This design was run with modified .lib files in place of the original ASAP7 PDK's. Gate delays, capacitances and power were changed (see the excerpt below), so these are not the results of the original ASAP7. The PDK's .lef, .gds and wire RC files are unchanged.

--- src/rtl/req_ack_sync_fifo.sv ---
// rtl/req_ack_sync_fifo.sv - single-clock FIFO, slave of push/pop req/ack handshakes
// Stream mode gives combinational acks; handshake mode runs an IDLE/ACK FSM per side.
module req_ack_sync_fifo #(
  parameter int DATA_W = 64,
  parameter int DEPTH = 16,
  localparam int CNT_W = $clog2(DEPTH + 1)
) (
  input  logic              clk,
  input  logic              rst,
  input  logic              stream_mode,
  input  logic              push_req,
  input  logic [DATA_W-1:0] push_data,
  output logic              push_ack,
  output logic              push_ack_pulse,
  output logic              push_full,
  input  logic              pop_req,
  output logic [DATA_W-1:0] pop_data,
  output logic              pop_ack,
  output logic              pop_ack_pulse,
  output logic              pop_empty,
  output logic [CNT_W-1:0]  count
);

  localparam int AW = $clog2(DEPTH);

  typedef enum logic {IDLE = 1'b0, ACK = 1'b1} state_t;

  state_t              push_st_q, push_st_d, pop_st_q, pop_st_d;
  logic                push_pulse_q, push_pulse_d, pop_pulse_q, pop_pulse_d;
  logic [AW-1:0]       wr_ptr_q, wr_ptr_d, rd_ptr_q, rd_ptr_d;
  logic [CNT_W-1:0]    count_q, count_d;
  logic [DATA_W-1:0]   pop_data_q, pop_data_d;
  logic [DATA_W-1:0]   mem [DEPTH];
  logic                full, empty, wr_en, rd_en, s_push_ack, s_pop_ack;

  always_comb begin
    full         = (count_q == CNT_W'(DEPTH));
    empty        = (count_q == '0);
    s_push_ack   = stream_mode & push_req & ~full;
    s_pop_ack    = stream_mode & pop_req & ~empty;
    wr_en        = s_push_ack;
    rd_en        = s_pop_ack;
    push_st_d    = push_st_q;
    pop_st_d     = pop_st_q;
    push_pulse_d = 1'b0;
    pop_pulse_d  = 1'b0;
    pop_data_d   = pop_data_q;

    // Stream mode parks both FSMs, which also aborts a handshake caught by a mode change.
    if (stream_mode) begin
      push_st_d = IDLE;
      pop_st_d  = IDLE;
    end else begin
      case (push_st_q)
        IDLE: if (push_req && !full) begin
          wr_en        = 1'b1;
          push_st_d    = ACK;
          push_pulse_d = 1'b1;
        end
        ACK:  if (!push_req) push_st_d = IDLE;
        default: push_st_d = IDLE;
      endcase
      case (pop_st_q)
        IDLE: if (pop_req && !empty) begin
          rd_en       = 1'b1;
          pop_data_d  = mem[rd_ptr_q];
          pop_st_d    = ACK;
          pop_pulse_d = 1'b1;
        end
        ACK:  if (!pop_req) pop_st_d = IDLE;
        default: pop_st_d = IDLE;
      endcase
    end

    wr_ptr_d = wr_en ? wr_ptr_q + AW'(1) : wr_ptr_q;
    rd_ptr_d = rd_en ? rd_ptr_q + AW'(1) : rd_ptr_q;
    case ({wr_en, rd_en})
      2'b10:   count_d = count_q + CNT_W'(1);
      2'b01:   count_d = count_q - CNT_W'(1);
      default: count_d = count_q;
    endcase
  end

  always_ff @(posedge clk or posedge rst) begin
    if (rst) begin
      push_st_q    <= IDLE;
      pop_st_q     <= IDLE;
      push_pulse_q <= 1'b0;
      pop_pulse_q  <= 1'b0;
      wr_ptr_q     <= '0;
      rd_ptr_q     <= '0;
      count_q      <= '0;
      pop_data_q   <= '0;
    end else begin
      push_st_q    <= push_st_d;
      pop_st_q     <= pop_st_d;
      push_pulse_q <= push_pulse_d;
      pop_pulse_q  <= pop_pulse_d;
      wr_ptr_q     <= wr_ptr_d;
      rd_ptr_q     <= rd_ptr_d;
      count_q      <= count_d;
      pop_data_q   <= pop_data_d;
    end
  end

  always_ff @(posedge clk) begin
    if (wr_en) mem[wr_ptr_q] <= push_data;
  end

  // Stream acks are combinational, so rst masks them to drop without a clock edge.
  assign push_ack       = ~rst & (stream_mode ? s_push_ack : (push_st_q == ACK));
  assign push_ack_pulse = ~rst & (stream_mode ? s_push_ack : push_pulse_q);
  assign pop_ack        = ~rst & (stream_mode ? s_pop_ack : (pop_st_q == ACK));
  assign pop_ack_pulse  = ~rst & (stream_mode ? s_pop_ack : pop_pulse_q);
  assign pop_data       = rst ? '0 : (stream_mode ? mem[rd_ptr_q] : pop_data_q);
  assign push_full      = full;
  assign pop_empty      = empty;
  assign count          = count_q;

endmodule

--- config.mk ---
export PLATFORM = asap7
export DESIGN_NAME = req_ack_sync_fifo
export DESIGN_NICKNAME = d
export VERILOG_FILES = /design/src/rtl/req_ack_sync_fifo.sv
export SDC_FILE = /design/constraint.sdc
export NUM_CORES = 1
export LEC_CHECK = 0
export ABC_AREA = 1
export BUFFER_PORTS_ARGS = -buffer_cell BUFx2_ASAP7_75t_R
export CAP_MARGIN = 20
export CORE_MARGIN = 2
export CORE_UTILIZATION = 40
export CORNER = TC
export CTS_CLUSTER_DIAMETER = 20
export DETAILED_ROUTE_END_ITERATION = 8
export MAX_ROUTING_LAYER = M5
export PLACE_DENSITY = 0.57
export SETUP_SLACK_MARGIN = 5.0
export SYNTH_ARGS = -nofsm -noshare
export SYNTH_HDL_FRONTEND = slang
export SYNTH_SLANG_ARGS = --single-unit
export TC_NLDM_LIB_FILES = /design/modified/asap7sc7p5t_AO_RVT_TT_nldm_211120.lib /design/modified/asap7sc7p5t_INVBUF_RVT_TT_nldm_220122.lib /design/modified/asap7sc7p5t_OA_RVT_TT_nldm_211120.lib /design/modified/asap7sc7p5t_SIMPLE_RVT_TT_nldm_211120.lib /design/modified/asap7sc7p5t_SEQ_RVT_TT_nldm_220123.lib
--- constraint.sdc ---
# times in ps, capacitances in fF
create_clock -name clk -period 1030 [get_ports clk]
set_input_delay 51.5 -clock clk [delete_from_list [all_inputs] [get_ports clk]]
set_output_delay 51.5 -clock clk [all_outputs]
set_load 2 [all_outputs]
--- asap7_excerpts/config.mk ---
# Some lines of asap7/config.mk
# The design's config.mk overrides what is set with ?=.
export DONT_USE_CELLS          = *x1p*_ASAP7* *xp*_ASAP7*
export DONT_USE_CELLS          += SDF* ICG*
export PLACE_DENSITY ?= 0.60
export MIN_ROUTING_LAYER       ?= M2
export MIN_CLK_ROUTING_LAYER   ?= M4
export MAX_ROUTING_LAYER       ?= M7
--- asap7_excerpts/tech.lef ---
# Some lines of asap7/lef/asap7_tech_1x_201209.lef
LAYER M2
  TYPE ROUTING ;
  DIRECTION HORIZONTAL ;
  WIDTH 0.018 ;
  PITCH 0.045 0.036 ;
END M2
LAYER M3
  TYPE ROUTING ;
  DIRECTION VERTICAL ;
  PITCH 0.036 ;
  WIDTH 0.018 ;
END M3
LAYER M4
  TYPE ROUTING ;
  DIRECTION HORIZONTAL ;
  PITCH 0.048 ;
  WIDTH 0.024 ;
END M4
LAYER M5
  TYPE ROUTING ;
  DIRECTION VERTICAL ;
  PITCH 0.048 ;
  WIDTH 0.024 ;
END M5
LAYER M6
  TYPE ROUTING ;
  DIRECTION HORIZONTAL ;
  PITCH 0.064 ;
  WIDTH 0.032 ;
END M6
LAYER M7
  TYPE ROUTING ;
  DIRECTION VERTICAL ;
  PITCH 0.064 ;
  WIDTH 0.032 ;
  TYPE ROUTING ;
  DIRECTION VERTICAL ;
END M7
# Some lines of asap7/lef/asap7sc7p5t_28_R_1x_220121a.lef
SITE asap7sc7p5t
  CLASS CORE ;
  SIZE 0.054 BY 0.270 ;
END asap7sc7p5t
--- asap7_excerpts/setRC.tcl ---
# Some lines of asap7/setRC.tcl
# kohm/um and fF/um, for estimates until the routed wires are extracted.
set_layer_rc -layer M2 -resistance 4.62311E-02 -capacitance 1.84542E-01
set_layer_rc -layer M3 -resistance 3.63251E-02 -capacitance 1.53955E-01
set_layer_rc -layer M4 -resistance 2.03083E-02 -capacitance 1.89434E-01
set_layer_rc -layer M5 -resistance 1.93005E-02 -capacitance 1.71593E-01
set_layer_rc -layer M6 -resistance 1.18619E-02 -capacitance 1.76146E-01
set_layer_rc -layer M7 -resistance 1.25311E-02 -capacitance 1.47030E-01
set_wire_rc -signal -resistance 3.23151E-02 -capacitance 1.73323E-01
set_wire_rc -clock -resistance 5.13971E-02 -capacitance 1.44549E-01
--- asap7_excerpts/modified/cells.lib ---
/* modified .lib: these are not the original PDK's values */
/* Excerpt of the modified library that the flow read. It holds, for a selection of cell families,
   the type with the most total area after synthesis (run 1). It also covers part of the worst setup
   path after layout (run 1). Some of that path's arcs have their delay table, with only the index
   points near the path's slews and loads. Of an arc's conditions, only those that set its delay on
   the path are kept. The other tables are samples, cut to their first index points. Units and
   nominal conditions, the same in each file, are given once. Everything else is left out. */
/* /design/modified/asap7sc7p5t_AO_RVT_TT_nldm_211120.lib (modified) */
library (asap7sc7p5t_AO_RVT_TT_nldm_211120) {
  delay_model : table_lookup;
  capacitive_load_unit (1,ff);
  leakage_power_unit : "1pW";
  time_unit : "1ps";
  voltage_unit : "1V";
  input_threshold_pct_fall : 50;
  input_threshold_pct_rise : 50;
  nom_voltage : 0.7;
  output_threshold_pct_fall : 50;
  output_threshold_pct_rise : 50;
  slew_lower_threshold_pct_fall : 10;
  slew_lower_threshold_pct_rise : 10;
  slew_upper_threshold_pct_fall : 90;
  slew_upper_threshold_pct_rise : 90;
  lu_table_template (delay_template_7x7_x1) {
    variable_1 : input_net_transition;
    variable_2 : total_output_net_capacitance;
  }
  power_lut_template (power_template_7x7_x1) {
    variable_1 : input_transition_time;
    variable_2 : total_output_net_capacitance;
  }
  cell (AO21x1_ASAP7_75t_R) {
    area : 0.08748;
    leakage_power () {
      value : 116.48;
    }
    pin (Y) {
      direction : output;
      function : "(A1 * A2) + (B)";
      timing () {
        related_pin : "B";
        timing_sense : positive_unate;
        timing_type : combinational;
        when : "(!A1 * A2)";
        cell_fall (delay_template_7x7_x1) {
          index_1 ("5, 10, 20");
          index_2 ("1.44, 2.88, 5.76");
          values ( \
            "27.9176, 34.0796, 45.3959", \
            "29.3786, 35.5369, 46.8598", \
            "32.3489, 38.5173, 49.8487" \
          );
        }
      }
      internal_power () {
        related_pin : "B";
        when : "(!A1 * !A2)";
        rise_power (power_template_7x7_x1) {
          index_1 ("5, 10, 20");
          index_2 ("0.72, 1.44, 2.88");
          values ( \
            "0.101072, 0.105126, 0.108445", \
            "0.096912, 0.100737, 0.104178", \
            "0.092836, 0.0960597, 0.100402" \
          );
        }
      }
    }
    pin (A1) {
      direction : input;
      capacitance : 0.800676;
      rise_capacitance : 0.800676;
      fall_capacitance : 0.78837;
    }
    pin (A2) {
      direction : input;
      capacitance : 0.820829;
      rise_capacitance : 0.820829;
      fall_capacitance : 0.820238;
    }
    pin (B) {
      direction : input;
      capacitance : 0.821861;
      rise_capacitance : 0.812894;
      fall_capacitance : 0.821861;
    }
  }
  cell (AOI221x1_ASAP7_75t_R) {
    area : 0.20412;
    pin (Y) {
      direction : output;
      function : "(!A1 * !B1 * !C) + (!A1 * !B2 * !C) + (!A2 * !B1 * !C) + (!A2 * !B2 * !C)";
      timing () {
        related_pin : "A1";
        timing_sense : negative_unate;
        timing_type : combinational;
        when : "(A2 * B1 * !B2 * !C)";
        cell_rise (delay_template_7x7_x1) {
          index_1 ("20, 40");
          index_2 ("1.44, 2.88, 5.76, 11.52");
          values ( \
            "25.6782, 35.5818, 55.1422, 94.1249", \
            "29.9181, 40.3542, 59.9852, 98.9552" \
          );
        }
      }
    }
    pin (A1) {
      direction : input;
      capacitance : 1.27048;
      rise_capacitance : 1.24642;
      fall_capacitance : 1.27048;
    }
    pin (A2) {
      direction : input;
      capacitance : 1.20307;
      rise_capacitance : 1.19057;
      fall_capacitance : 1.20307;
    }
    pin (B1) {
      direction : input;
      capacitance : 1.27002;
      rise_capacitance : 1.25211;
      fall_capacitance : 1.27002;
    }
    pin (B2) {
      direction : input;
      capacitance : 1.21119;
      rise_capacitance : 1.20226;
      fall_capacitance : 1.21119;
    }
    pin (C) {
      direction : input;
      capacitance : 1.25173;
      rise_capacitance : 1.25173;
      fall_capacitance : 1.25067;
    }
  }
}
/* /design/modified/asap7sc7p5t_INVBUF_RVT_TT_nldm_220122.lib (modified) */
library (asap7sc7p5t_INVBUF_RVT_TT_nldm_211120) {
  lu_table_template (delay_template_7x7_x1) {
    variable_1 : input_net_transition;
    variable_2 : total_output_net_capacitance;
  }
  cell (BUFx10_ASAP7_75t_R) {
    area : 0.20412;
    pin (Y) {
      direction : output;
      function : "A";
      timing () {
        related_pin : "A";
        timing_sense : positive_unate;
        timing_type : combinational;
        cell_fall (delay_template_7x7_x1) {
          index_1 ("40, 80");
          index_2 ("92.16, 184.32");
          values ( \
            "61.0433, 89.5127", \
            "71.502, 99.9635" \
          );
        }
      }
    }
    pin (A) {
      direction : input;
      capacitance : 1.67765;
      rise_capacitance : 1.67765;
      fall_capacitance : 1.67735;
    }
  }
  cell (BUFx2_ASAP7_75t_R) {
    area : 0.0729;
    leakage_power () {
      value : 98.2267;
    }
    pin (Y) {
      direction : output;
      function : "A";
      timing () {
        related_pin : "A";
        timing_sense : positive_unate;
        timing_type : combinational;
        cell_rise (delay_template_7x7_x1) {
          index_1 ("10, 20, 40, 80");
          index_2 ("2.88, 5.76");
          values ( \
            "20.4454, 26.1104", \
            "23.4738, 29.0123", \
            "28.5568, 34.1531", \
            "35.409, 41.0458" \
          );
        }
      }
    }
    pin (A) {
      direction : input;
      capacitance : 0.742648;
      rise_capacitance : 0.742648;
      fall_capacitance : 0.74258;
    }
  }
  cell (INVx1_ASAP7_75t_R) {
    area : 0.04374;
    leakage_power () {
      value : 46.0429;
    }
    pin (Y) {
      direction : output;
      function : "!A";
      timing () {
        related_pin : "A";
        timing_sense : negative_unate;
        timing_type : combinational;
        cell_rise (delay_template_7x7_x1) {
          index_1 ("5, 10, 20");
          index_2 ("0.72, 1.44, 2.88");
          values ( \
            "6.42365, 9.15236, 14.4852", \
            "8.0904, 10.8028, 16.101", \
            "10.7817, 14.1998, 19.6831" \
          );
        }
      }
    }
    pin (A) {
      direction : input;
      capacitance : 0.743914;
      rise_capacitance : 0.743914;
      fall_capacitance : 0.743576;
    }
  }
}
/* /design/modified/asap7sc7p5t_OA_RVT_TT_nldm_211120.lib (modified) */
library (asap7sc7p5t_OA_RVT_TT_nldm_211120) {
  lu_table_template (delay_template_7x7_x1) {
    variable_1 : input_net_transition;
    variable_2 : total_output_net_capacitance;
  }
  cell (OA21x2_ASAP7_75t_R) {
    area : 0.10206;
    leakage_power () {
      value : 161.818;
    }
    pin (Y) {
      direction : output;
      function : "(A1 * B) + (A2 * B)";
      timing () {
        related_pin : "A1";
        timing_sense : positive_unate;
        timing_type : combinational;
        cell_rise (delay_template_7x7_x1) {
          index_1 ("5, 10, 20");
          index_2 ("1.44, 2.88, 5.76");
          values ( \
            "26.2936, 30.8909, 38.8701", \
            "28.1895, 32.7836, 40.753", \
            "32.316, 36.8404, 44.8238" \
          );
        }
      }
    }
    pin (A1) {
      direction : input;
      capacitance : 0.85976;
      rise_capacitance : 0.848075;
      fall_capacitance : 0.85976;
    }
    pin (A2) {
      direction : input;
      capacitance : 0.906581;
      rise_capacitance : 0.905082;
      fall_capacitance : 0.906581;
    }
    pin (B) {
      direction : input;
      capacitance : 0.887614;
      rise_capacitance : 0.887614;
      fall_capacitance : 0.875922;
    }
  }
}
/* /design/modified/asap7sc7p5t_SIMPLE_RVT_TT_nldm_211120.lib (modified) */
library (asap7sc7p5t_SIMPLE_RVT_TT_nldm_211120) {
  lu_table_template (delay_template_7x7_x1) {
    variable_1 : input_net_transition;
    variable_2 : total_output_net_capacitance;
  }
  power_lut_template (power_template_7x7_x1) {
    variable_1 : input_transition_time;
    variable_2 : total_output_net_capacitance;
  }
  cell (AND3x1_ASAP7_75t_R) {
    area : 0.08748;
    leakage_power () {
      value : 92.6992;
    }
    pin (Y) {
      direction : output;
      function : "(A * B * C)";
      timing () {
        related_pin : "A";
        timing_sense : positive_unate;
        timing_type : combinational;
        cell_rise (delay_template_7x7_x1) {
          index_1 ("5, 10");
          index_2 ("0.72, 1.44");
          values ( \
            "23.4364, 27.4836", \
            "24.8229, 28.9207" \
          );
        }
      }
    }
    pin (A) {
      direction : input;
      capacitance : 0.825657;
      rise_capacitance : 0.824743;
      fall_capacitance : 0.825657;
    }
    pin (B) {
      direction : input;
      capacitance : 0.774221;
      rise_capacitance : 0.774221;
      fall_capacitance : 0.757541;
    }
    pin (C) {
      direction : input;
      capacitance : 0.773206;
      rise_capacitance : 0.773206;
      fall_capacitance : 0.754988;
    }
  }
  cell (FAx1_ASAP7_75t_R) {
    area : 0.20412;
    leakage_power () {
      value : 169.751;
    }
    pin (CON) {
      direction : output;
      function : "(!A * !B) + (!A * !CI) + (!B * !CI)";
      timing () {
        related_pin : "A";
        timing_sense : negative_unate;
        timing_type : combinational;
        cell_rise (delay_template_7x7_x1) {
          index_1 ("5, 10, 20");
          index_2 ("0.72, 1.44, 2.88");
          values ( \
            "31.6698, 40.9599, 59.4388", \
            "34.3078, 43.6866, 62.1428", \
            "39.0281, 48.3952, 66.9249" \
          );
        }
      }
    }
    pin (SN) {
      direction : output;
      function : "(A * B * !CI) + (A * !B * CI) + (!A * B * CI) + (!A * !B * !CI)";
    }
    pin (A) {
      direction : input;
      capacitance : 2.19235;
      rise_capacitance : 2.18795;
      fall_capacitance : 2.19235;
    }
    pin (B) {
      direction : input;
      capacitance : 2.39605;
      rise_capacitance : 2.39503;
      fall_capacitance : 2.39605;
    }
    pin (CI) {
      direction : input;
      capacitance : 1.79335;
      rise_capacitance : 1.79076;
      fall_capacitance : 1.79335;
    }
  }
  cell (NAND2x1_ASAP7_75t_R) {
    area : 0.08748;
    leakage_power () {
      value : 103.096;
    }
    pin (Y) {
      direction : output;
      function : "(!A) + (!B)";
      timing () {
        related_pin : "A";
        timing_sense : negative_unate;
        timing_type : combinational;
        cell_rise (delay_template_7x7_x1) {
          index_1 ("5, 10, 20");
          index_2 ("0.72, 1.44");
          values ( \
            "15.0468, 19.3449", \
            "17.5341, 21.9733", \
            "22.8385, 27.194" \
          );
        }
      }
    }
    pin (A) {
      direction : input;
      capacitance : 1.51498;
      rise_capacitance : 1.51498;
      fall_capacitance : 1.45958;
    }
    pin (B) {
      direction : input;
      capacitance : 1.51521;
      rise_capacitance : 1.51293;
      fall_capacitance : 1.51521;
    }
  }
  cell (NOR2x1_ASAP7_75t_R) {
    area : 0.08748;
    leakage_power () {
      value : 92.731;
    }
    pin (Y) {
      direction : output;
      function : "(!A * !B)";
      timing () {
        related_pin : "B";
        timing_sense : negative_unate;
        timing_type : combinational;
        cell_rise (delay_template_7x7_x1) {
          index_1 ("40, 80, 160");
          index_2 ("0.72, 1.44");
          values ( \
            "14.5783, 18.9849", \
            "18.5073, 24.5129", \
            "23.4976, 31.5098" \
          );
        }
      }
      internal_power () {
        related_pin : "B";
        rise_power (power_template_7x7_x1) {
          index_1 ("5, 10");
          index_2 ("0.72, 1.44");
          values ( \
            "0.216677, 0.220923", \
            "0.209807, 0.216342" \
          );
        }
      }
    }
    pin (A) {
      direction : input;
      capacitance : 1.15156;
      rise_capacitance : 1.1083;
      fall_capacitance : 1.15156;
    }
    pin (B) {
      direction : input;
      capacitance : 1.16976;
      rise_capacitance : 1.16976;
      fall_capacitance : 1.16692;
    }
  }
  cell (NOR3x1_ASAP7_75t_R) {
    area : 0.16038;
    pin (Y) {
      direction : output;
      function : "(!A * !B * !C)";
      timing () {
        related_pin : "B";
        timing_sense : negative_unate;
        timing_type : combinational;
        cell_fall (delay_template_7x7_x1) {
          index_1 ("40, 80, 160");
          index_2 ("0.72, 1.44, 2.88");
          values ( \
            "19.0772, 22.2088, 27.8028", \
            "25.5168, 29.9811, 37.1379", \
            "34.8954, 40.7235, 50.3415" \
          );
        }
      }
    }
    pin (A) {
      direction : input;
      capacitance : 1.51322;
      rise_capacitance : 1.51322;
      fall_capacitance : 1.50967;
    }
    pin (B) {
      direction : input;
      capacitance : 1.46994;
      rise_capacitance : 1.41102;
      fall_capacitance : 1.46994;
    }
    pin (C) {
      direction : input;
      capacitance : 1.42048;
      rise_capacitance : 1.35533;
      fall_capacitance : 1.42048;
    }
  }
  cell (OR3x1_ASAP7_75t_R) {
    area : 0.08748;
    leakage_power () {
      value : 70.1384;
    }
    pin (Y) {
      direction : output;
      function : "(A) + (B) + (C)";
      timing () {
        related_pin : "A";
        timing_sense : positive_unate;
        timing_type : combinational;
        cell_rise (delay_template_7x7_x1) {
          index_1 ("5, 10, 20");
          index_2 ("0.72, 1.44, 2.88");
          values ( \
            "11.9742, 14.7285, 19.9626", \
            "13.4824, 16.2314, 21.4738", \
            "16.0699, 18.8256, 24.0737" \
          );
        }
      }
    }
    pin (A) {
      direction : input;
      capacitance : 0.727556;
      rise_capacitance : 0.727556;
      fall_capacitance : 0.724977;
    }
    pin (B) {
      direction : input;
      capacitance : 0.680266;
      rise_capacitance : 0.666344;
      fall_capacitance : 0.680266;
    }
    pin (C) {
      direction : input;
      capacitance : 0.680618;
      rise_capacitance : 0.665397;
      fall_capacitance : 0.680618;
    }
  }
  cell (TIEHIx1_ASAP7_75t_R) {
    area : 0.04374;
    leakage_power () {
      value : 0.605015;
    }
    pin (H) {
      direction : output;
      function : "1";
    }
  }
  cell (XOR2x2_ASAP7_75t_R) {
    area : 0.16038;
    leakage_power () {
      value : 272.796;
    }
    pin (Y) {
      direction : output;
      function : "(A * !B) + (!A * B)";
      timing () {
        related_pin : "A";
        timing_sense : positive_unate;
        timing_type : combinational;
        when : "!B";
        cell_rise (delay_template_7x7_x1) {
          index_1 ("5, 10, 20");
          index_2 ("1.44, 2.88, 5.76");
          values ( \
            "32.7002, 38.246, 47.7506", \
            "34.4126, 39.9547, 49.4591", \
            "37.5878, 43.104, 52.5753" \
          );
        }
      }
    }
    pin (A) {
      direction : input;
      capacitance : 1.18788;
      rise_capacitance : 1.0825;
      fall_capacitance : 1.18788;
    }
    pin (B) {
      direction : input;
      capacitance : 1.25392;
      rise_capacitance : 1.25392;
      fall_capacitance : 1.24399;
    }
  }
}
/* /design/modified/asap7sc7p5t_SEQ_RVT_TT_nldm_220123.lib (modified) */
library (asap7sc7p5t_SEQ_RVT_TT_nldm_220123) {
  lu_table_template (delay_template_7x7) {
    variable_1 : input_net_transition;
    variable_2 : total_output_net_capacitance;
  }
  power_lut_template (passive_power_template_7x1) {
    variable_1 : input_transition_time;
  }
  cell (DFFASRHQNx1_ASAP7_75t_R) {
    area : 0.37908;
    pin (QN) {
      direction : output;
      function : "IQN";
      timing () {
        related_pin : "CLK";
        timing_sense : non_unate;
        timing_type : rising_edge;
        cell_fall (delay_template_7x7) {
          index_1 ("10, 20, 40");
          index_2 ("2.88, 5.76, 11.52");
          values ( \
            "71.0138, 84.8457, 107.114", \
            "74.4754, 88.3098, 110.58", \
            "80.3131, 94.1517, 116.437" \
          );
        }
      }
    }
    pin (CLK) {
      direction : input;
      capacitance : 0.541592;
      rise_capacitance : 0.541592;
      fall_capacitance : 0.539482;
    }
    pin (D) {
      direction : input;
      capacitance : 0.657164;
      rise_capacitance : 0.657164;
      fall_capacitance : 0.653743;
    }
    pin (RESETN) {
      direction : input;
      capacitance : 0.865554;
      rise_capacitance : 0.865554;
      fall_capacitance : 0.862669;
    }
    pin (SETN) {
      direction : input;
      capacitance : 1.26296;
      rise_capacitance : 1.26037;
      fall_capacitance : 1.26296;
    }
    ff (IQN,IQNN) {
      clear : "!SETN";
      clocked_on : "CLK";
      next_state : "!D";
      preset : "!RESETN";
    }
  }
  cell (DFFHQNx1_ASAP7_75t_R) {
    area : 0.2916;
    leakage_power () {
      value : 282.577;
    }
    pin (QN) {
      direction : output;
      function : "IQN";
    }
    pin (CLK) {
      direction : input;
      capacitance : 0.555441;
      rise_capacitance : 0.555126;
      fall_capacitance : 0.555441;
      internal_power () {
        when : "(!D * !QN)";
        fall_power (passive_power_template_7x1) {
          index_1 ("5, 10, 20");
          values ( \
            "0.786157, 0.781455, 0.773373" \
          );
        }
      }
    }
    pin (D) {
      direction : input;
      capacitance : 0.653822;
      rise_capacitance : 0.653822;
      fall_capacitance : 0.650176;
    }
    ff (IQN,IQNN) {
      clocked_on : "CLK";
      next_state : "!D";
    }
  }
}
The following results are with the modified .lib, not the original.
Yosys cells after proc, flatten, opt, wreduce, memory -nomap -nowiden --
Memory sizes are Yosys's and may differ from the RTL's. Index checks and enable logic that the tools add are counted.
Storage, ports and cells: output and inout bits 75, memories kept 1, bits in registers 81, memory bits (writable) 1024, bits of input ports 69, logic and storage cells 64
Operators by class: add/subtract/negate cells 4, bitwise operators 14, reduce and logical (&&, ||, !) cells 7, multiplexer cells 27, equal/unequal tests 3
Memories:
- mem | depth 16, bits a word 64, rd ports 1, clocked after memory_dff 0, write ports 1, line 33 | logic [DATA_W-1:0] mem [DEPTH];
Operators by type and width (count):
- $mux 64 | 2
- $mux 1 | 22
- $pmux 5 s2 | 1
- $add 4x1->4 const B | 2
- $and 1x1->1 | 8
- $not 1->1 | 6
- $add 5x1->5 const B | 1
- $eq 5x5->1 const B | 1
- $logic_not 5->1 | 1
- $sub 5x1->5 const B | 1
- $pmux 1 s2 | 2
- $reduce_and 3->1 | 1
- $eq 2x1->1 const B | 1
- $eq 2x2->1 const B | 1
- $logic_and 1x1->1 | 2
- $logic_not 1->1 | 2
- $reduce_bool 2->1 | 1

Depth between registers and ports, before layout --
Gate-level depths: netlist (run 1).
word-level depth 8, gate-level depth with buffers 13, gate-level depth less buffers 13

Worst setup path after synthesis (run 1) --
No wires, ideal clock.
path kind input to output, from input port rst, to output port pop_ack, setup slack 522.4 ps, stages 3, arrival time 456.1 ps, cell sequence BUFx2 -> INVx1 -> OA21x2
Between the ends: cells in the longest elaborated chain, start to end 2
Ends and longest elaborated chain:
- from (decl) | line 9 | input logic rst,
- $not 1->1 | line 113 | assign pop_ack = ~rst & (stream_mode ? s_pop_ack : (pop_st_q == ACK));
- $and 1x1->1 | line 113
- to (decl) | line 18 | output logic pop_ack,
Every way passes these cells.

Worst setup path in the final report (run 1) --
from register rd_ptr_q[0], to output port pop_data[41]
Between the ends: cells in the longest elaborated chain, start to end 3
Ends and longest elaborated chain:
- from (decl) | line 30 | logic [AW-1:0] wr_ptr_q, wr_ptr_d, rd_ptr_q, rd_ptr_d;
- from (signal assigned) | line 100 | rd_ptr_q <= rd_ptr_d;
- $mem_v2 16x64
- $mux 64 (2 in a row) | line 115 | assign pop_data = rst ? '0 : (stream_mode ? mem[rd_ptr_q] : pop_data_q);
- to (decl) | line 17 | output logic [DATA_W-1:0] pop_data,
Every way passes these cells.

Use of the excerpt's cells after synthesis (run 1) --
Instances and area:
- DFFHQNx1 | count 1024, area of all instances 298.598 µm²
- AO21x1 | count 1378, area of all instances 120.547 µm²
- NOR2x1 | count 1151, area of all instances 100.689 µm²
- AND3x1 | count 452, area of all instances 39.541 µm²
- DFFASRHQNx1 | count 81, area of all instances 30.705 µm²
- BUFx2 | count 333, area of all instances 24.276 µm²
- INVx1 | count 528, area of all instances 23.095 µm²
- OR3x1 | count 257, area of all instances 22.482 µm²
- AOI221x1 | count 96, area of all instances 19.596 µm²
- NOR3x1 | count 96, area of all instances 15.396 µm²
- XOR2x2 | count 8, area of all instances 1.283 µm²
- BUFx10 | count 6, area of all instances 1.225 µm²
- OA21x2 | count 6, area of all instances 0.612 µm²
- NAND2x1 | count 4, area of all instances 0.350 µm²
- FAx1 | count 1, area of all instances 0.204 µm²
- TIEHIx1 | count 1, area of all instances 0.044 µm²
- other types (17) | count 676, area of all instances 83.733 µm²
- all cells | count 6098, area of all instances 782.377 µm²

Cell delays on the worst setup path of the routed design (run 1) --
Extracted parasitics: loads include the wires, and delays are computed at the effective capacitance, not at the whole load.
Launch: path kind register to output, clock arrival at the launching flip-flop 96.8 ps
Arcs:
- DFFASRHQNx1 | pins CLK->QN, edges rise->fall, input wire delay 0.0 ps, input slew 24.2 ps, output load 4.64 fF, arc delay 83.9 ps, output arrival 180.7 ps
- BUFx10 | pins A->Y, edges fall->fall, input wire delay 0.3 ps, input slew 53.8 ps, output load 123.33 fF, arc delay 51.9 ps, output arrival 233.0 ps
- BUFx6f | pins A->Y, edges fall->fall, input wire delay 86.6 ps, input slew 275.9 ps, output load 67.62 fF, arc delay 68.3 ps, output arrival 387.8 ps
- AO21x1 | pins A1->Y, edges fall->fall, input wire delay 63.5 ps, input slew 208.7 ps, output load 0.90 fF, arc delay 62.5 ps, output arrival 513.8 ps
- AO21x1 | pins B->Y, edges fall->fall, input wire delay 0.1 ps, input slew 18.0 ps, output load 1.51 fF, arc delay 32.0 ps, output arrival 545.8 ps
- AOI221x1 | pins A1->Y, edges fall->rise, input wire delay 0.2 ps, input slew 20.7 ps, output load 3.96 fF, arc delay 42.6 ps, output arrival 588.6 ps
- NOR3x1 | pins B->Y, edges rise->fall, input wire delay 1.0 ps, input slew 113.9 ps, output load 1.39 fF, arc delay 34.2 ps, output arrival 623.8 ps
- NOR2x1 | pins B->Y, edges fall->rise, input wire delay 0.1 ps, input slew 47.8 ps, output load 0.91 fF, arc delay 16.6 ps, output arrival 640.5 ps
- BUFx2 | pins A->Y, edges rise->rise, input wire delay 0.1 ps, input slew 20.0 ps, output load 3.18 fF, arc delay 23.7 ps, output arrival 664.3 ps
At the end point: arrival time 665.1 ps, data required time 978.5 ps, setup slack 313.4 ps

The following results are with the modified .lib, not the original.
==> impl_metrics.env, run 1 <==
export IMPL_yosys_area_share_adder_pct=0.0261
export IMPL_hold_viol_final=0
export IMPL_maxCapViolCount=0
export IMPL_synth_main_ff_cell="DFFHQNx1"
export IMPL_hold_depth=2
export IMPL_place_ws_ps=432
export IMPL_nets=6017
export IMPL_cts_tree="done"
export IMPL_setup_viol=0
export IMPL_fin_tns_setup_ps=0
export IMPL_synth_seq_cells=1105
export IMPL_synth_simple_area_share_pct=24.8
export IMPL_r2r_end="mem[2][59]$_DFFE_PP_"
export IMPL_path_cells="BUFx10 -> BUFx6f -> AO21x1 -> AO21x1 -> AOI221x1 -> NOR3x1 -> NOR2x1 -> BUFx2"
export IMPL_worst_pin_slew_ps=292
export IMPL_outcome="completed"
export IMPL_fmax_ghz=1.40
export IMPL_r2r_slack_ps=411
export IMPL_cellPowerDensity_nw_per_um2=11500
export IMPL_drive_above_1_share_pct=11.8
export IMPL_dp_cells=6234
export IMPL_grt_max_degree=136
export IMPL_die_y_um=48.2
export IMPL_die_area_sq_um=2330
export IMPL_fin_ws_ps=313
export IMPL_vias=50922
export IMPL_crit_fanout=118
export IMPL_grt_usage_pct=12.0
export IMPL_hp_start="push_data[45]"
export IMPL_numCtsBuffers=49
export IMPL_yosysMostFrequentCell="AO21x1"
export IMPL_ir_drop_mv=3.94
export IMPL_cts_clk_slew_worst_paths_ps=24
export IMPL_seq_area_frac_synth_pct=42.1
export IMPL_antenna_left=0
export IMPL_wirelength_um=18500
export IMPL_syn_to_final_growth_pct=0.936
export IMPL_portBuffers=143
export IMPL_post_dp_hpwl_um=9660
export IMPL_cts_sinks=1105
export IMPL_ys_types=33
export IMPL_wl_per_cell_um=2.89
export IMPL_synth_area_leaders="DFFHQNx1, AO21x1, NOR2x1, AND3x1, DFFASRHQNx1"
export IMPL_crit_path_end_kind="output port"
export IMPL_syn_inst=6098
export IMPL_yosys_area_top_type_share_pct=38.2
export IMPL_gr_total_overflow=0
export IMPL_p_comb_share_pct=41.7
export IMPL_critPathMaxStageDelay_ps=84
export IMPL_min_to="mem[0][45]$_DFFE_PP_"
export IMPL_period_needed_ps=717
export IMPL_worstPathRequired_ps=979
export IMPL_power_switching_w=0.00312
export IMPL_synth_comb_area_leader="simple AND/OR/NAND/NOR gates"
export IMPL_synth_xor_area_share_pct=0.164
export IMPL_cpMostUsedCell="AO21x1"
export IMPL_clkLatencyLatePin_ps=97
export IMPL_hp_class="primary input to flip-flop"
export IMPL_async_flop_share_pct=7.33
export IMPL_grt_pass1_wl_um=27000
export IMPL_netlist_top_cell_by_area="DFFHQNx1"
export IMPL_die_x_um=48.2
export IMPL_period_share_pct=69.6
export IMPL_arrival_ps=665
export IMPL_synth_compound_area_share_pct=22.0
export IMPL_first_global_vias=44605
export IMPL_htreeDepth=2
export IMPL_postCtsSetupBuffers=0
export IMPL_clock_skew_ps=14.9
export IMPL_rows=163
export IMPL_cp_top_family="buffers and inverters"
export IMPL_drc_errors=0
export IMPL_core_area_sq_um=1940
export IMPL_via_per_inst=7.96
export IMPL_hold_ws_ps=17.1
export IMPL_syn_area_per_cell_sq_um=0.128
export IMPL_holdBufCountCts=68
export IMPL_report_final_slew_viol_count=0
export IMPL_pwr_share_seq_pct=43.9
export IMPL_maxSlewHeadroom_pct=8.89
export IMPL_num_io_pins=144
export IMPL_routabilityCongestion=0.575
export IMPL_n_fill_cell=9234
export IMPL_ys_warn_count=1
export IMPL_path_class="flip-flop to output port"
export IMPL_p_int_w=0.00595
export IMPL_switching_share_pct=34.4
export IMPL_start_util_pct=40.2
export IMPL_critPathSlowestCell="DFFASRHQNx1"
export IMPL_cts_resized_gates=0
export IMPL_drt_pass1_iter_count=4
export IMPL_cp_num_buf_inv=3
export IMPL_startpoint_type="flip-flop"
export IMPL_netlist_area_sq_um=782
export IMPL_rsz0062_at_grt="false"
export IMPL_p_clk_share_pct=14.5
export IMPL_diodes=0
export IMPL_first_iter_violations=1169
export IMPL_r2r_cells=10
export IMPL_r2r_start="count[2]$_DFFE_PP0P_"
export IMPL_p_leak_nw=623
export IMPL_synthTopCellsByCount="AO21x1, NOR2x1, DFFHQNx1"
export IMPL_clk_path_buf_depth=3
export IMPL_clock_root_buffer="BUFx16f"
export IMPL_fin_cells=6394
==> how the worst max path moves through the flow <==
stage,start,slack [ps],cells after the start,to
floorplan,rst,522,3,pop_ack
global placement,rd_ptr_q[0]$_DFFE_PP0P_,431,10,pop_data[47]
detailed placement,rd_ptr_q[0]$_DFFE_PP0P_,432,10,pop_data[47]
CTS,rd_ptr_q[0]$_DFFE_PP0P_,310,10,pop_data[47]
global route,rd_ptr_q[0]$_DFFE_PP0P_,296,10,pop_data[47]
finish,rd_ptr_q[0]$_DFFE_PP0P_,313,8,pop_data[41]
==> placed cells by master, fill, tap and decap left out, drive strengths merged <==
cell and count:
AND3 452, DFFHQN 1024, AO21 1602, DFFASRHQN 81, NOR3 100, OR3 261, BUF 362, OR2 3
TIEHI 81, XOR2 8, AND4 64, AOI211 2, AOI21 72, AND2 66, NOR2 1157, AOI221 96
FA 1, CKINVDC 1, OA21 6, INV 542, NAND2 5
==> metal layers <==
layer / wire [um] / global-route usage [%] / vias to the layer above
M1: - / - / 19757
M2: 8090 / 23.1 / 28807
M3: 8920 / 18.9 / 2162
M4: 1150 / 1.15 / 196
M5: 344 / 1.24 / 0
M6: 0 / - / 0
M7: 0 / - / -
==> logic make-up after synthesis <==
family | Yosys count
simple gates | 2108
compound gates | 1778
flops | 1105
buf+inv | 1097
xor+xnor | 8
fa+ha+maj | 1
other cells | 1
==> registers in the layout, summed over array words and instances, names as in the netlist <==
name / cells
pop_data_q: 64
push_pulse_q: 1
push_st_q: 1
pop_st_q: 1
pop_pulse_q: 1
rd_ptr_q: 4
wr_ptr_q: 4
mem: 1024
count: 5
==> area by class of cell <==
| type | count | area, sq um | share of cell area (%) |
|---|---|---|---|
| tie cells | 81 | 3.54 | 0.449 |
| inverters | 534 | 23.8 | 3.01 |
| flip-flops and latches | 1105 | 329 | 41.7 |
| clock buffers | 81 | 26.9 | 3.40 |
| clock inverters | 9 | 1.17 | 0.148 |
| well taps | 408 | 11.9 | 1.51 |
| multi-input cells | 3895 | 368 | 46.5 |
| repair buffers | 281 | 25.6 | 3.24 |
==> power by group through the flow <==
stage	sequential, W	clock (W)	combinational (W)
floorplan	0.00401	0	0.00353
finish	0.00398	0.00131	0.00378
global route	0.00402	0.00136	0.00394
detailed placement	0.00405	0	0.00375
global placement	0.00405	0	0.00374
CTS	0.00398	0.00132	0.00377
==> through the flow <==
stage	utilization (%)	power (W)	area [sq um]
detailed placement	38.9	0.00780	756
global placement	38.9	0.00779	756
global route	40.6	0.00932	790
CTS	40.6	0.00908	789
finish	40.6	0.00907	790
floorplan	-	0.00754	786
(Power assumes the default switching activity.)
==> run 2: changes to the inputs <==
PLACE_DENSITY = 0.6   (was 0.57)
clock period = 610 ps   (was 1030 ps; I/O delays follow)
The following results are with the modified .lib, not the original.
==> run 2 against run 1 <==
Compared with the run above:
- the run now ends with slew limit, setup timing unresolved
- wire length down 1.6%
- flip-flop and latch count unchanged
- global-route usage down 0.20 points
- non-clock buffer count up 202
- highest routed layer unchanged
- via count up 2.1%
- die area unchanged
- utilization up 0.80 points
- first-iteration DRC count down 4.4%
- clock skew up 1.1 ps
- clock power up 62%
==> impl_metrics.env, run 2 (same netlist as run 1, synthesis figures left out) <==
export IMPL_startpoint_type="flip-flop"
export IMPL_crit_fanout=102
export IMPL_grt_usage_pct=11.7
export IMPL_syn_to_final_growth_pct=2.91
export IMPL_dp_cells=6309
export IMPL_violations="slew limit, setup timing"
export IMPL_cts_sinks=1105
export IMPL_clock_root_buffer="BUFx16f"
export IMPL_die_y_um=48.2
export IMPL_start_util_pct=40.2
export IMPL_worst_pin_slew_ps=350
export IMPL_arrival_ps=606
export IMPL_vias=51979
export IMPL_fin_util_pct=41.4
export IMPL_nets=6218
export IMPL_report_final_slew_viol_count=56
export IMPL_pwr_share_seq_pct=43.9
export IMPL_fin_ws_ps=-26.6
export IMPL_numCtsBuffers=48
export IMPL_path_class="flip-flop to output port"
export IMPL_clk_path_buf_depth=3
export IMPL_maxSlewHeadroom_pct=-9.40
export IMPL_cellPowerDensity_nw_per_um2=19000
export IMPL_hold_viol_final=0
export IMPL_routabilityCongestion=0.600
export IMPL_largest_register="mem"
export IMPL_wl_m3_um=8640
export IMPL_p_int_w=0.0100
export IMPL_post_dp_hpwl_um=10400
export IMPL_crit_path_end_kind="output port"
export IMPL_m4_length_um=1230
export IMPL_rsz0062_at_grt="true"
export IMPL_hp_class="primary input to flip-flop"
export IMPL_finalPower_w=0.0153
export IMPL_setup_viol=11
export IMPL_rows=163
export IMPL_p_clk_share_pct=13.9
export IMPL_period_needed_ps=637
export IMPL_diodes=0
export IMPL_drt_pass1_iter_count=4
export IMPL_power_switching_w=0.00527
export IMPL_worstPathRequired_ps=580
export IMPL_ir_drop_mv=8.10
export IMPL_wl_m2_um=7950
export IMPL_die_x_um=48.2
export IMPL_wl_per_cell_um=2.76
export IMPL_grt_max_degree=150
export IMPL_wirelength_um=18200
export IMPL_antenna_left=0
export IMPL_first_global_vias=45701
export IMPL_maxCapViolCount=0
export IMPL_period_share_pct=104
export IMPL_largest_reg_flops=1024
export IMPL_layout_common_cells="AO21x1, NOR2x1, DFFHQNx1"
export IMPL_p_comb_share_pct=42.2
export IMPL_fmax_ghz=1.57
export IMPL_cts_clk_slew_worst_paths_ps=29
export IMPL_first_iter_violations=1118
export IMPL_grt_pass1_wl_um=26800
export IMPL_core_area_sq_um=1940
export IMPL_clkLatencyLatePin_ps=99
export IMPL_portBuffers=143
export IMPL_place_ws_ps=102
export IMPL_gr_total_overflow=0
export IMPL_switching_share_pct=34.5
export IMPL_drc_errors=0
export IMPL_htreeDepth=2
export IMPL_die_area_sq_um=2330
export IMPL_final_common_cell="AO21x1"
export IMPL_hold_ws_ps=11.4
export IMPL_fin_cells=6595
export IMPL_outcome="finished with violations"
export IMPL_cts_tree="done"
export IMPL_clock_skew_ps=15.9
export IMPL_via_per_inst=7.88
export IMPL_num_io_pins=144
export IMPL_drive_above_1_share_pct=14.6
export IMPL_p_leak_nw=637
run 2: per-layer routing:
layer	vias to the layer above	global-route usage [%]	part of all wire, %
M6	0	-	0
M4	211	1.12	6.8
M2	29288	23.0	44
M3	2321	18.3	47
M5	0	1.33	2.1
M1	20159	-	-
M7	-	-	0
run 2: timing repair:
action,4_1_cts,5_1_grt
setup buffers,0,4
gates resized for setup,0,1
hold buffers,193,0
endpoints found under the hold margin,1027,0
setup endpoints to repair,0,32
run 2: critical path, cell delays in order, from the launching register on:
cell and delay (ps):
DFFASRHQNx1 74, BUFx6f 36, BUFx10 50, AO21x1 76
AO21x1 32, AOI221x1 37, NOR3x1 34, NOR2x1 17
BUFx2 24
run 2: per-stage QoR:
step	setup TNS, ps	cell area [sq um]
6_report	-207	805
5_1_grt	0	805
4_1_cts	0	805
3_5_place_dp	0	764
3_3_place_gp	0	764
2_1_floorplan	0	786
run 2: path summary, 6_finish.rpt:
check,from,end,cells past startpoint,slack (ps)
max in group asynchronous,rst,pop_data_q[33]$_DFFE_PP0P_,3,410
worst min-delay path,push_data[24],mem[14][24]$_DFFE_PP_,4,11
worst min register to register,pop_data_q[24]$_DFFE_PP0P_,pop_data_q[24]$_DFFE_PP0P_,2,78
min in group asynchronous,rst,count[3]$_DFFE_PP0P_,2,41
worst max register to register,count[2]$_DFFE_PP0P_,mem[10][37]$_DFFE_PP_,9,97
worst max-delay path,rd_ptr_q[0]$_DFFE_PP0P_,pop_data[33],8,-27
run 2: layout make-up:
class,count,area [sq um]
Clock buffer,74,24.8
Timing Repair Buffer,483,42.3
Tie cell,81,3.54
Clock inverter,15,2.03
Sequential cell,1105,329
Multi-Input combinational cell,3895,368
Inverter,534,23.8
Fill cell,9232,1140
Tap cell,408,11.9
run 2: power groups by stage:
stage / Sequential [W] / Clock (W) / Combinational [W]
floorplan: 0.00677 / 0 / 0.00596
global placement: 0.00684 / 0 / 0.00635
detailed placement: 0.00684 / 0 / 0.00638
CTS: 0.00673 / 0.00213 / 0.00644
global route: 0.00678 / 0.00219 / 0.00673
finish: 0.00671 / 0.00212 / 0.00645
